<file path="src/rtl/traffic_light_monitor_if.sv">
// ============================================================================
// Module      : traffic_light_monitor_if
// Description : Lamp inputs, error clear and tracking status of the
//               traffic-light sequence monitor.
// Revision    : 1.0 - initial release
// ============================================================================
`default_nettype none

interface traffic_light_monitor_if;
    logic [3:0] light1;
    logic [3:0] light2;
    logic       clr_err;
    logic [3:0] phase;
    logic       locked;
    logic       cycle_done;
    logic [7:0] dwell;
    logic       err_enc;
    logic       err_seq;
    logic       err_time;

    modport master (
        output light1, light2, clr_err,
        input  phase, locked, cycle_done, dwell, err_enc, err_seq, err_time
    );

    modport slave (
        input  light1, light2, clr_err,
        output phase, locked, cycle_done, dwell, err_enc, err_seq, err_time
    );
endinterface

`default_nettype wire

</file>
<file path="src/rtl/traffic_light_monitor.sv">
// ============================================================================
// Module      : traffic_light_monitor
// Description : Locks onto a two-direction traffic-light sequence, measures
//               phase dwell times and raises sticky encoding/sequence/timing
//               error flags.
// Revision    : 1.0 - initial release
// ============================================================================
`default_nettype none

module traffic_light_monitor #(
    parameter int unsigned G1_T = 40,
    parameter int unsigned Y1_T = 5,
    parameter int unsigned L1_T = 15,
    parameter int unsigned G2_T = 30,
    parameter int unsigned Y2_T = 5,
    parameter int unsigned L2_T = 15,
    parameter int unsigned TOL  = 2
) (
    input  wire logic               clk,
    input  wire logic               rst_n,
    traffic_light_monitor_if.slave  bus
);

    typedef enum logic [3:0] {
        S_UNLOCKED = 4'd0,
        S_G1       = 4'd1,
        S_Y1_1     = 4'd2,
        S_L1       = 4'd3,
        S_Y1_2     = 4'd4,
        S_G2       = 4'd5,
        S_Y2_1     = 4'd6,
        S_L2       = 4'd7,
        S_Y2_2     = 4'd8
    } phase_t;

    typedef enum logic [2:0] {
        K_DARK = 3'd0,
        K_G1   = 3'd1,
        K_Y1   = 3'd2,
        K_L1   = 3'd3,
        K_G2   = 3'd4,
        K_Y2   = 3'd5,
        K_L2   = 3'd6,
        K_ILL  = 3'd7
    } kind_t;

    localparam logic [7:0] c_G1_T = 8'(G1_T);
    localparam logic [7:0] c_Y1_T = 8'(Y1_T);
    localparam logic [7:0] c_L1_T = 8'(L1_T);
    localparam logic [7:0] c_G2_T = 8'(G2_T);
    localparam logic [7:0] c_Y2_T = 8'(Y2_T);
    localparam logic [7:0] c_L2_T = 8'(L2_T);
    localparam logic [7:0] c_TOL  = 8'(TOL);

    phase_t     r_phase;
    logic       r_locked;
    logic       r_done;
    logic [7:0] r_cnt;
    logic [7:0] r_dwell;
    logic       r_chk;
    logic       r_err_enc;
    logic       r_err_seq;
    logic       r_err_time;

    kind_t      w_kind;
    phase_t     w_pat;
    phase_t     w_succ;
    logic [7:0] w_exp;
    logic [7:0] w_lo;
    logic [7:0] w_hi;
    logic       w_out_of_tol;

    phase_t     w_phase_nx;
    logic [7:0] w_cnt_nx;
    logic [7:0] w_dwell_nx;
    logic       w_chk_nx;
    logic       w_done_nx;
    logic       w_set_enc;
    logic       w_set_seq;
    logic       w_set_time;

    always_comb begin
        w_kind = K_ILL;
        case ({bus.light1, bus.light2})
            8'b1000_0001: w_kind = K_G1;
            8'b0100_0001: w_kind = K_Y1;
            8'b0010_0001: w_kind = K_L1;
            8'b0001_1000: w_kind = K_G2;
            8'b0001_0100: w_kind = K_Y2;
            8'b0001_0010: w_kind = K_L2;
            8'b0000_0000: w_kind = K_DARK;
            default:      w_kind = K_ILL;
        endcase
    end

    // Yellow lamps are ambiguous on their own: the tracked phase tells
    // whether we are before or after the left-turn phase.
    always_comb begin
        w_pat = S_UNLOCKED;
        case (w_kind)
            K_G1: w_pat = S_G1;
            K_Y1: w_pat = (r_phase == S_L1 || r_phase == S_Y1_2) ? S_Y1_2 : S_Y1_1;
            K_L1: w_pat = S_L1;
            K_G2: w_pat = S_G2;
            K_Y2: w_pat = (r_phase == S_L2 || r_phase == S_Y2_2) ? S_Y2_2 : S_Y2_1;
            K_L2: w_pat = S_L2;
            default: w_pat = S_UNLOCKED;
        endcase
    end

    always_comb begin
        w_succ = S_UNLOCKED;
        w_exp  = 8'd0;
        case (r_phase)
            S_G1:   begin w_succ = S_Y1_1; w_exp = c_G1_T; end
            S_Y1_1: begin w_succ = S_L1;   w_exp = c_Y1_T; end
            S_L1:   begin w_succ = S_Y1_2; w_exp = c_L1_T; end
            S_Y1_2: begin w_succ = S_G2;   w_exp = c_Y1_T; end
            S_G2:   begin w_succ = S_Y2_1; w_exp = c_G2_T; end
            S_Y2_1: begin w_succ = S_L2;   w_exp = c_Y2_T; end
            S_L2:   begin w_succ = S_Y2_2; w_exp = c_L2_T; end
            S_Y2_2: begin w_succ = S_G1;   w_exp = c_Y2_T; end
            default: begin w_succ = S_UNLOCKED; w_exp = 8'd0; end
        endcase
    end

    assign w_lo         = (w_exp < c_TOL) ? 8'd0 : w_exp - c_TOL;
    assign w_hi         = w_exp + c_TOL;
    assign w_out_of_tol = (r_cnt < w_lo) || (r_cnt > w_hi);

    always_comb begin
        w_phase_nx = r_phase;
        w_cnt_nx   = r_cnt;
        w_dwell_nx = r_dwell;
        w_chk_nx   = r_chk;
        w_done_nx  = 1'b0;
        w_set_enc  = 1'b0;
        w_set_seq  = 1'b0;
        w_set_time = 1'b0;

        if (r_phase == S_UNLOCKED) begin
            if (w_kind == K_G1) begin
                w_phase_nx = S_G1;
                w_cnt_nx   = 8'd1;
                w_chk_nx   = 1'b0;
            end else if (w_kind == K_ILL) begin
                w_set_enc = 1'b1;
            end
        end else if (w_kind == K_ILL) begin
            w_set_enc  = 1'b1;
            w_phase_nx = S_UNLOCKED;
            w_cnt_nx   = 8'd0;
        end else if (w_kind == K_DARK) begin
            w_phase_nx = S_UNLOCKED;
            w_cnt_nx   = 8'd0;
        end else if (w_pat == r_phase) begin
            w_cnt_nx = (r_cnt == 8'hFF) ? r_cnt : r_cnt + 8'd1;
        end else if (w_pat == w_succ) begin
            w_dwell_nx = r_cnt;
            w_set_time = r_chk && w_out_of_tol;
            w_done_nx  = (r_phase == S_Y2_2);
            w_phase_nx = w_succ;
            w_cnt_nx   = 8'd1;
            w_chk_nx   = 1'b1;
        end else if (w_kind == K_G1) begin
            // Restart behaves like a fresh lock: the new G1 is not timed.
            w_dwell_nx = r_cnt;
            w_phase_nx = S_G1;
            w_cnt_nx   = 8'd1;
            w_chk_nx   = 1'b0;
        end else begin
            w_set_seq  = 1'b1;
            w_phase_nx = S_UNLOCKED;
            w_cnt_nx   = 8'd0;
        end
    end

    always_ff @(posedge clk) begin
        if (!rst_n) begin
            r_phase    <= S_UNLOCKED;
            r_locked   <= 1'b0;
            r_done     <= 1'b0;
            r_cnt      <= 8'd0;
            r_dwell    <= 8'd0;
            r_chk      <= 1'b0;
            r_err_enc  <= 1'b0;
            r_err_seq  <= 1'b0;
            r_err_time <= 1'b0;
        end else begin
            r_phase    <= w_phase_nx;
            r_locked   <= (w_phase_nx != S_UNLOCKED);
            r_done     <= w_done_nx;
            r_cnt      <= w_cnt_nx;
            r_dwell    <= w_dwell_nx;
            r_chk      <= w_chk_nx;
            // A new error outranks a simultaneous clear.
            r_err_enc  <= (r_err_enc  & ~bus.clr_err) | w_set_enc;
            r_err_seq  <= (r_err_seq  & ~bus.clr_err) | w_set_seq;
            r_err_time <= (r_err_time & ~bus.clr_err) | w_set_time;
        end
    end

    assign bus.phase      = r_phase;
    assign bus.locked     = r_locked;
    assign bus.cycle_done = r_done;
    assign bus.dwell      = r_dwell;
    assign bus.err_enc    = r_err_enc;
    assign bus.err_seq    = r_err_seq;
    assign bus.err_time   = r_err_time;

endmodule

`default_nettype wire

</file>
<file path="src/flat_wrapper.sv">
// flat-port wrapper written by rule: the top's interface ports become plain ports
module traffic_light_monitor_flat 
#(
    parameter int unsigned G1_T = 40,
    parameter int unsigned Y1_T = 5,
    parameter int unsigned L1_T = 15,
    parameter int unsigned G2_T = 30,
    parameter int unsigned Y2_T = 5,
    parameter int unsigned L2_T = 15,
    parameter int unsigned TOL  = 2
)
  (clk, rst_n, bus_light1, bus_light2, bus_clr_err, bus_phase, bus_locked, bus_cycle_done, bus_dwell, bus_err_enc, bus_err_seq, bus_err_time);
  traffic_light_monitor_if bus_i ();
  input  wire logic clk;
  input  wire logic rst_n;
  input wire logic [$bits(bus_i.light1)-1:0] bus_light1;
  input wire logic [$bits(bus_i.light2)-1:0] bus_light2;
  input wire logic [$bits(bus_i.clr_err)-1:0] bus_clr_err;
  output wire logic [$bits(bus_i.phase)-1:0] bus_phase;
  output wire logic [$bits(bus_i.locked)-1:0] bus_locked;
  output wire logic [$bits(bus_i.cycle_done)-1:0] bus_cycle_done;
  output wire logic [$bits(bus_i.dwell)-1:0] bus_dwell;
  output wire logic [$bits(bus_i.err_enc)-1:0] bus_err_enc;
  output wire logic [$bits(bus_i.err_seq)-1:0] bus_err_seq;
  output wire logic [$bits(bus_i.err_time)-1:0] bus_err_time;
  assign bus_i.light1 = bus_light1;
  assign bus_i.light2 = bus_light2;
  assign bus_i.clr_err = bus_clr_err;
  assign bus_phase = bus_i.phase;
  assign bus_locked = bus_i.locked;
  assign bus_cycle_done = bus_i.cycle_done;
  assign bus_dwell = bus_i.dwell;
  assign bus_err_enc = bus_i.err_enc;
  assign bus_err_seq = bus_i.err_seq;
  assign bus_err_time = bus_i.err_time;
  traffic_light_monitor #(.G1_T(G1_T), .Y1_T(Y1_T), .L1_T(L1_T), .G2_T(G2_T), .Y2_T(Y2_T), .L2_T(L2_T), .TOL(TOL)) u_core (.clk(clk), .rst_n(rst_n), .bus(bus_i));
endmodule
</file>
<file path="config.mk">
export PLATFORM = asap7
export DESIGN_NAME = traffic_light_monitor_flat
export DESIGN_NICKNAME = d
export VERILOG_FILES = /design/src/rtl/traffic_light_monitor_if.sv /design/src/rtl/traffic_light_monitor.sv /design/src/flat_wrapper.sv
export SDC_FILE = /design/constraint.sdc
export NUM_CORES = 1
export LEC_CHECK = 0
export ABC_AREA = 1
export BUFFER_PORTS_ARGS = -buffer_cell BUFx2_ASAP7_75t_R
export CAP_MARGIN = 0
export CORE_ASPECT_RATIO = 0.8
export CORE_MARGIN = 1.5
export CORE_UTILIZATION = 50
export CORNER = WC
export DETAILED_ROUTE_END_ITERATION = 12
export PLACE_DENSITY_LB_ADDON = 0.25
export SYNTH_ARGS = -nofsm -noshare
export SYNTH_HDL_FRONTEND = slang
export SYNTH_SLANG_ARGS = --single-unit
</file>
<file path="constraint.sdc">
# times in ps, capacitances in fF
create_clock -name clk -period 680 [get_ports clk]
set_input_delay 102 -clock clk [delete_from_list [all_inputs] [get_ports clk]]
set_output_delay 102 -clock clk [all_outputs]
set_load 1 [all_outputs]
</file>
==> results.md, run 1 <==
- Status: finished, final reports clean
- Max-cap violations: 0
- Startpoint class of the critical path: flip-flop
- Post-synthesis register bit count: 36
- Worst hold path type: input pin to flip-flop
- CP arrival: 707 ps
- Initial Util: 0.525
- Synth Area per Inst: 0.116 um^2
- Drt pass-1 iters: 2
- Fmax: 1540 MHz
- Root Driver: BUFx2
- Port Buffers: 27
- Die span in x: approximately 13 um
- WL M2: 347 um
- Final setup viols: 0
- Final Slew Violations: 0
- Distinct cell type count after synthesis: 35
- Relative slew slack: 0.204
- Max stage delay cell, worst path: DFFHQNx1
- Global router's overall resource usage: 0.0597
- Final GP Congestion: around 0.56
- Fillers: 447
- Routed length on M4: 58 um
- Buffers plus inverters on the worst setup path: 1
- Core Area: 79.9 um^2
- Reg power frac: 0.463
- Cell-by-cell trace of the critical path: NOR2x2 > NAND2x2 > OAI21x1 > NAND2x2 > XOR2x1 > NOR2x2 > NAND2x2 > NOR2x2 > NOR2x1 > AOI21x1 > AOI21x1 > INVx2 > NAND3x1
- CTS buffer count: 5
- First-pass GRT wire length: 1180 um
- Most frequent cells in the layout: INVx1, NOR2x1, NAND2x1
- Post-CTS setup buffers: 0
- Wire length on M3: 289 um
- Die Y: 11.2 um
- Worst-margin pin slew: 255 ps
- Average vias per placed instance: roughly 6.2
- Gate Count Post-Synth: 361
- Switching part of the total: 0.216
- CP required: 737 ps
- Reg area: approximately 10 um^2
- Crit-path max cell delay: approximately 140 ps
- DR WL/cell: 1.58 um
- Ant. Diodes: 0
- Max IR drop VDD: between 1.5 and 2 mV
- Clk pwr share: 0.454
- IO Pins: 28
- CP endpoint kind: flip-flop
- Final nets: 403
- Post-route insts no fill: 451
- Fin. Hold Viols: 0
- Final Cycle Share: 0.957
- Net switching power: 0.0230 mW
- Syn_nets: 372
- Clk Latency, worst-skew pair: just over 80 ps
- Leak: 640 nW
- 1st-iter DRT viols: 43
- Vias in the first global route: 2560
- Clock sinks: 36
- Post-DP HPWL: roughly 600 um
- Row count: 29
- Die footprint: 148 um^2
- Worst-case clock buffer depth: 2
- CTS Hold Buffers Added: 0
- Post-Syn Area: 42.0 um^2
- H-tree Lvls: 2
- Delay-heaviest family, CP: simple AND/OR/NAND/NOR gates
- Tmin final: 651 ps
- Internal Power: 0.0827 mW
- Syn-to-layout area delta: 10.8%
- Layout cell share with drive strength beyond 1: 0.282
- Total number of vias: 2817
- Cell Pwr Density: 2290 nW/um^2
- Grt total ovfl: 0
- CTS tree: done
- Most common cell after layout, fill and taps aside: INVx1
- Reg clk slew, reported paths: 52 ps
- Clock Skews: ~11 ps
- Critical path fanouts, max: 8
- CTS-repair resized insts: 0
- Gate power share: 0.082
- Area occupied by multi-input gates: 27.4 um^2
- Post-route ant nets: 0
- RSZ-0062 raised after global routing: false
- Cells after DPL: 443
- Syn. warnings: 1
- Post-route DRC: 0
- Routed WL: approximately 710 um
- Critical setup path kind: flip-flop to flip-flop
- Largest net degree at the start of global routing: 17
- Setup TNS: 0 ps
- Seq/Total Area, Yosys: 0.250
- DR top layer: M5
==> Yosys cell counts, drive strengths merged <==
| library cell | count | share of area |
|---|---|---|
| AND2 | 9 | 0.020 |
| AND3 | 9 | 0.019 |
| AND4 | 1 | 0.0024 |
| AO21 | 12 | 0.025 |
| AO22 | 2 | 0.0063 |
| AO32 | 2 | 0.0056 |
| AOI21 | 23 | 0.064 |
| AOI211 | 8 | 0.033 |
| AOI22 | 2 | 0.0069 |
| BUF | 7 | 0.018 |
| DFFHQN | 36 | 0.25 |
| INV | 70 | 0.079 |
| MAJ | 3 | 0.0094 |
| NAND2 | 54 | 0.13 |
| NAND3 | 8 | 0.034 |
| NOR2 | 65 | 0.15 |
| NOR3 | 3 | 0.011 |
| OA21 | 13 | 0.032 |
| OA211 | 1 | 0.0028 |
| OAI21 | 18 | 0.050 |
| OAI22 | 3 | 0.010 |
| OR2 | 1 | 0.0021 |
| OR3 | 2 | 0.0042 |
| XNOR2 | 2 | 0.0076 |
| XOR2 | 7 | 0.027 |
==> power groups by stage <==
stage | sequential [mW] | combinational (mW) | clock, mW
after detailed placement | 0.0514 | 0.00877 | 0
after global placement | 0.0514 | 0.00868 | 0
after CTS | 0.0493 | 0.00880 | 0.0489
final | 0.0493 | 0.00875 | 0.0483
after floorplan | 0.0514 | 0.00658 | 0
after global routing | 0.0493 | 0.00919 | 0.0502
==> worst paths after layout <==
kind         depth (start not counted)             endpoint  slack, ps           startpoint
max                                 13    u_core.bus.locked         29  u_core.bus.phase[3]
min                                  3  u_core.bus.err_time         62          bus_clr_err
max reg2reg                         13    u_core.bus.locked         29  u_core.bus.phase[3]
min reg2reg                          1  u_core.bus.dwell[2]         84  u_core.bus.dwell[2]
==> cells by family (layout without fill, tap and decap cells) <==
| family | count (synthesis) | count (layout) | synth area share |
|---|---|---|---|
| compound gates | 84 | 84 | 0.236 |
| buf+inv | 77 | 109 | 0.0973 |
| simple gates | 152 | 152 | 0.373 |
| flops | 36 | 36 | 0.250 |
| xor+xnor | 9 | 9 | 0.0347 |
| fa+ha+maj | 3 | 3 | 0.00938 |
==> final cells by class <==
cell class	instances	share of cell area
repair buffers	31	0.0486
well taps	58	0.0364
clock buffers	8	0.0292
multi-input cells	248	0.589
flip-flops and latches	36	0.226
inverters	70	0.0712
==> metrics by stage <==
stage          cell area, um^2   util  total power [mW]  hold slack (ps)  setup WS [ps]
3_5_place_dp              45.2  0.565            0.0602             85.2           31.3
5_1_grt                   46.5  0.582             0.109             60.1           6.51
6_report                  46.5  0.582             0.106             61.9           29.3
4_1_cts                   46.5  0.582             0.107             61.2           32.1
2_1_floorplan             42.0      -            0.0580             82.6            106
3_3_place_gp              45.2  0.565            0.0601             85.4           44.0
==> sequential cells by signal, indices dropped and copies added (netlist names), 4 cells and up <==
signal and flops:
u_core.bus.dwell 8, u_core.bus.phase 4, u_core.r_cnt 8, u_core.w_exp 6
u_core.w_succ 4
==> metal layers <==
layer	track usage	vias to the layer above
M7	0	-
M6	0	0
M5	0.0115	0
M4	0.0185	19
M3	0.101	119
M2	0.159	1484
M1	-	1195
==> worst reg2reg max path: cells and delay by family (launching register included) <==
| family | cells | stage delay, ps |
|---|---|---|
| XOR/XNOR | 1 | 48 |
| AND/OR/NAND/NOR | 8 | 292 |
| buffers and inverters | 1 | 34 |
| AO/OA/AOI/OAI | 3 | 115 |
| flip-flops | 1 | 142 |
Power figures use the tool's default switching activity.
==> run 2, diff against run 1 <==
Settings changed: PLACE_DENSITY_LB_ADDON 0.25 to 0.3.
==> results.md, run 2 (same netlist as run 1, synthesis figures left out) <==
- Cells after DPL: 444
- Critical setup path kind: flip-flop to flip-flop
- Ant. Diodes: 0
- Final Slew Violations: 0
- Core Area: 79.9 um^2
- Largest net degree at the start of global routing: 17
- Reg clk slew, reported paths: 54 ps
- Final GP Congestion: 0.556
- Min-Delay Startpoint: bus_clr_err
- Die span in x: approximately 13 um
- Worst-case clock buffer depth: 2
- DR WL/cell: 1.54 um
- Post-route DRC: 0
- Worst hold path type: input pin to flip-flop
- Fin. Hold Viols: 0
- Grt total ovfl: 0
- Leak: between 600 and 700 nW
- Status: finished, final reports clean
- CP required: around 730 ps
- Hold_ws: 61.7 ps
- Cell Pwr Density: 1880 nW/um^2
- Setup TNS: 0 ps
- Die footprint: 148 um^2
- Util after Layout: 0.575
- Clock sinks: 36
- Final Cycle Share: 0.937
- Post-CTS setup buffers: 0
- R2R Setup Slk: 43 ps
- CP endpoint kind: flip-flop
- CTS buffer count: 5
- Reg2reg start: u_core.bus.phase[2]
- Critical path fanouts, max: 8
- First-pass GRT wire length: between 1000 and 1500 um
- Clk Latency, worst-skew pair: 80 ps
- Initial Util: 0.525
- H-tree Lvls: 2
- Clock Skews: 9.22 ps
- Post-route ant nets: 0
- Drt pass-1 iters: 2
- Post-DP HPWL: 611 um
- Syn-to-layout area delta: 9.45%
- Relative slew slack: 0.224
- Port Buffers: 27
- Max-cap violations: 0
- Max IR drop VDD: 0.943 mV
- WHS Path Cells: 3
- CTS Hold Buffers Added: 0
- Post-route insts no fill: roughly 450
- Tmin final: 637 ps
- Max stage delay cell, worst path: DFFHQNx1
- CTS tree: done
- Most common cell after layout, fill and taps aside: INVx1
- Most frequent cells in the layout: INVx1, NOR2x1, NAND2x1
- Routed WL: 698 um
- Average vias per placed instance: 6.32
- IO Pins: 28
- RSZ-0062 raised after global routing: false
- Startpoint class of the critical path: flip-flop
- Row count: 29
- Global router's overall resource usage: 0.0598
- CP arrival: 691 ps
- Total stage count of the critical path: 14
- Buffers plus inverters on the worst setup path: 2
- Crit. Startpoint: u_core.bus.phase[2]
- Final nets: around 400
- Die Y: 11.2 um
- Worst-margin pin slew: 248 ps
- Layout cell share with drive strength beyond 1: 0.284
- FF-to-FF path depth: 14
- Cell-by-cell trace of the critical path: INVx4 > NOR2x2 > NAND2x2 > OAI21x1 > NAND2x2 > XOR2x1 > NOR2x2 > NAND2x2 > NOR2x2 > NOR2x1 > AOI21x1 > AOI21x1 > INVx2 > NAND3x1
- Vias in the first global route: approximately 2600
- Total number of vias: 2858
- Final setup viols: 0
- Delay-heaviest family, CP: simple AND/OR/NAND/NOR gates
- 1st-iter DRT viols: 14
- Crit-path max cell delay: 125 ps
- Root Driver: BUFx2
- CTS-repair resized insts: 0
- Fmax: 1570 MHz
[run 2: report_power, final]
part / switching, mW / internal (mW) / leakage [nW]
clock: 0.0162 / 0.0123 / 11.0
sequential: 0.000120 / 0.0491 / 90.7
combinational: 0.00557 / 0.00263 / 525
total: 0.0218 / 0.0640 / 627
[run 2: metal layers]
metal,share of wire,GRT usage,routed length (um)
M3,0.39,0.0963,273
M5,0.027,0.0137,19
M2,0.48,0.160,336
M4,0.099,0.0227,69
M6,0,0,0
M7,0,0,0
[run 2: final timing paths]
kind                    endpoint
max            u_core.bus.locked
min          u_core.bus.err_time
max reg2reg    u_core.bus.locked
min reg2reg  u_core.bus.dwell[7]
[run 2: worst min-delay path, stage by stage]
cell and delay (ps):
BUFx2 24, NOR2x1 15, AO32x1 30
[run 2: metrics by stage]
step / total power [mW] / setup WS (ps) / instance area [um^2]
after floorplan: 0.0580 / 106 / 42.0
after global placement: 0.0601 / 46.4 / 45.2
after detailed placement: 0.0602 / 37.5 / 45.2
after CTS: 0.0869 / 44.6 / 45.9
after global routing: 0.0886 / 21.4 / 45.9
final: 0.0865 / 43.1 / 45.9
[run 2: cell type report]
cell class | count | area [um^2]
Clock buffer | 7 | 0.642
Clock inverter | 1 | 0.0729
Fill cell | 429 | 34.0
Inverter | 70 | 3.31
Multi-Input combinational cell | 248 | 27.4
Sequential cell | 36 | 10.5
Tap cell | 58 | 1.69
Timing Repair Buffer | 32 | 2.33
==> run 3, diff against run 2 <==
Settings changed: CORE_UTILIZATION 50 to 45.
==> results.md, run 3 (same netlist as run 1, synthesis figures left out) <==
- Setup ws final: 36.6 ps
- Worst-margin pin slew: 255 ps
- Clock Skews: just over 5 ps
- Post-route DRC: 0
- Post-CTS setup buffers: 0
- CTS Hold Buffers Added: 0
- Port Buffers: 27
- Clock sinks: 36
- Critical setup path kind: flip-flop to flip-flop
- Grt total ovfl: 0
- CTS buffer count: 5
- Final nets: 403
- Placed cell areas: 45.3 um^2
- Tot Pwr: 0.0913 mW
- CP endpoint kind: flip-flop
- Setup TNS: 0 ps
- Hold_ws: 67.9 ps
- IO Pins: 28
- CP arrival: 704 ps
- Worst-case clock buffer depth: 2
- RSZ-0062 raised after global routing: false
- Status: finished, final reports clean
- Util after Layout: 0.513
- Die Y: 11.6 um
- Most common cell after layout, fill and taps aside: INVx1
- Drt pass-1 iters: 3
- H-tree Lvls: 2
- Fillers: 470
- Total number of vias: 2784
- Die footprint: 161 um^2
- Row count: 31
- Place WS: around 37 ps
- Startpoint class of the critical path: flip-flop
- Ant. Diodes: 0
- Core Area: 89.9 um^2
- DR WL/cell: 1.57 um
- Relative slew slack: 0.202
- Final GP Congestion: about 0.55
- Cells after DPL: 447
- Max-cap violations: 0
- Post-DP HPWL: 619 um
- Critical path fanouts, max: 8
- Root Driver: BUFx4
- CTS-repair resized insts: 0
- Reg clk slew, reported paths: 34 ps
- Routed WL: roughly 700 um
- 1st-iter DRT viols: 38
- Cell Pwr Density: 1980 nW/um^2
- Syn-to-layout area delta: 9.90%
- Layout cell share with drive strength beyond 1: 0.282
- Initial Util: 0.467
- First-pass GRT wire length: 1190 um
- Leak: roughly 630 nW
- Worst hold path type: input pin to flip-flop
- Final Slew Violations: 0
- Final instance area: 46.1 um^2
- Max IR drop VDD: 1.82 mV
- Average vias per placed instance: ~6
- Final setup viols: 0
- Die span in x: 13.8 um
- Largest net degree at the start of global routing: 17
- CTS tree: done
- Clk Latency, worst-skew pair: 80 ps
- Most frequent cells in the layout: INVx1, NOR2x1, NAND2x1
- CP required: 740 ps
- Post-route ant nets: 0
- Fin. Hold Viols: 0
- Vias in the first global route: 2539
- Fmax: 1550 MHz
- Final Cycle Share: 0.946
- Global router's overall resource usage: 0.0557
- Post-route insts no fill: between 400 and 500
- Tmin final: 643 ps
-- run 3: cell types whose count changed in the layout (fill, tap and decap cells not counted), sizes merged --
| cell | before | now |
|---|---|---|
| BUF | 39 | 38 |
-- run 3: worst paths after layout --
kind | start | endpoint | slack (ps) | cells after the start
worst max-delay path | u_core.bus.phase[3] | u_core.bus.locked | 37 | 13
worst min-delay path | bus_clr_err | u_core.bus.err_time | 68 | 3
worst max register to register | u_core.bus.phase[3] | u_core.bus.locked | 37 | 13
worst min register to register | u_core.bus.dwell[1] | u_core.bus.dwell[1] | 85 | 1
-- run 3: power breakdown --
part           internal, mW  switching, mW
sequential           0.0493       0.000124
clock                0.0168         0.0163
combinational       0.00263        0.00556
total                0.0687         0.0220
-- run 3: metal layers --
layer	up-vias	track usage	wire length, um
M4	25	0.0189	53
M2	1457	0.144	343
M1	1195	-	-
M5	0	0.0117	21
M3	107	0.0969	295
M6	0	0	0
M7	-	0	0
-- run 3: critical path: stages (launching register included) --
cell and delay, ps:
DFFHQNx1 136, NOR2x2 51, NAND2x2 25, OAI21x1 33, NAND2x2 36, XOR2x1 49, NOR2x2 38, NAND2x2 37
NOR2x2 39, NOR2x1 33, AOI21x1 37, AOI21x1 43, INVx2 33, NAND3x1 29
-- run 3: area by class of cell --
cell class,instances,area (um^2),area share
clock buffers,7,0.787,0.0171
clock inverters,1,0.0729,0.00158
inverters,70,3.31,0.0717
multi-input cells,248,27.4,0.594
flip-flops and latches,36,10.5,0.228
well taps,62,1.81,0.0392
repair buffers,31,2.26,0.0490
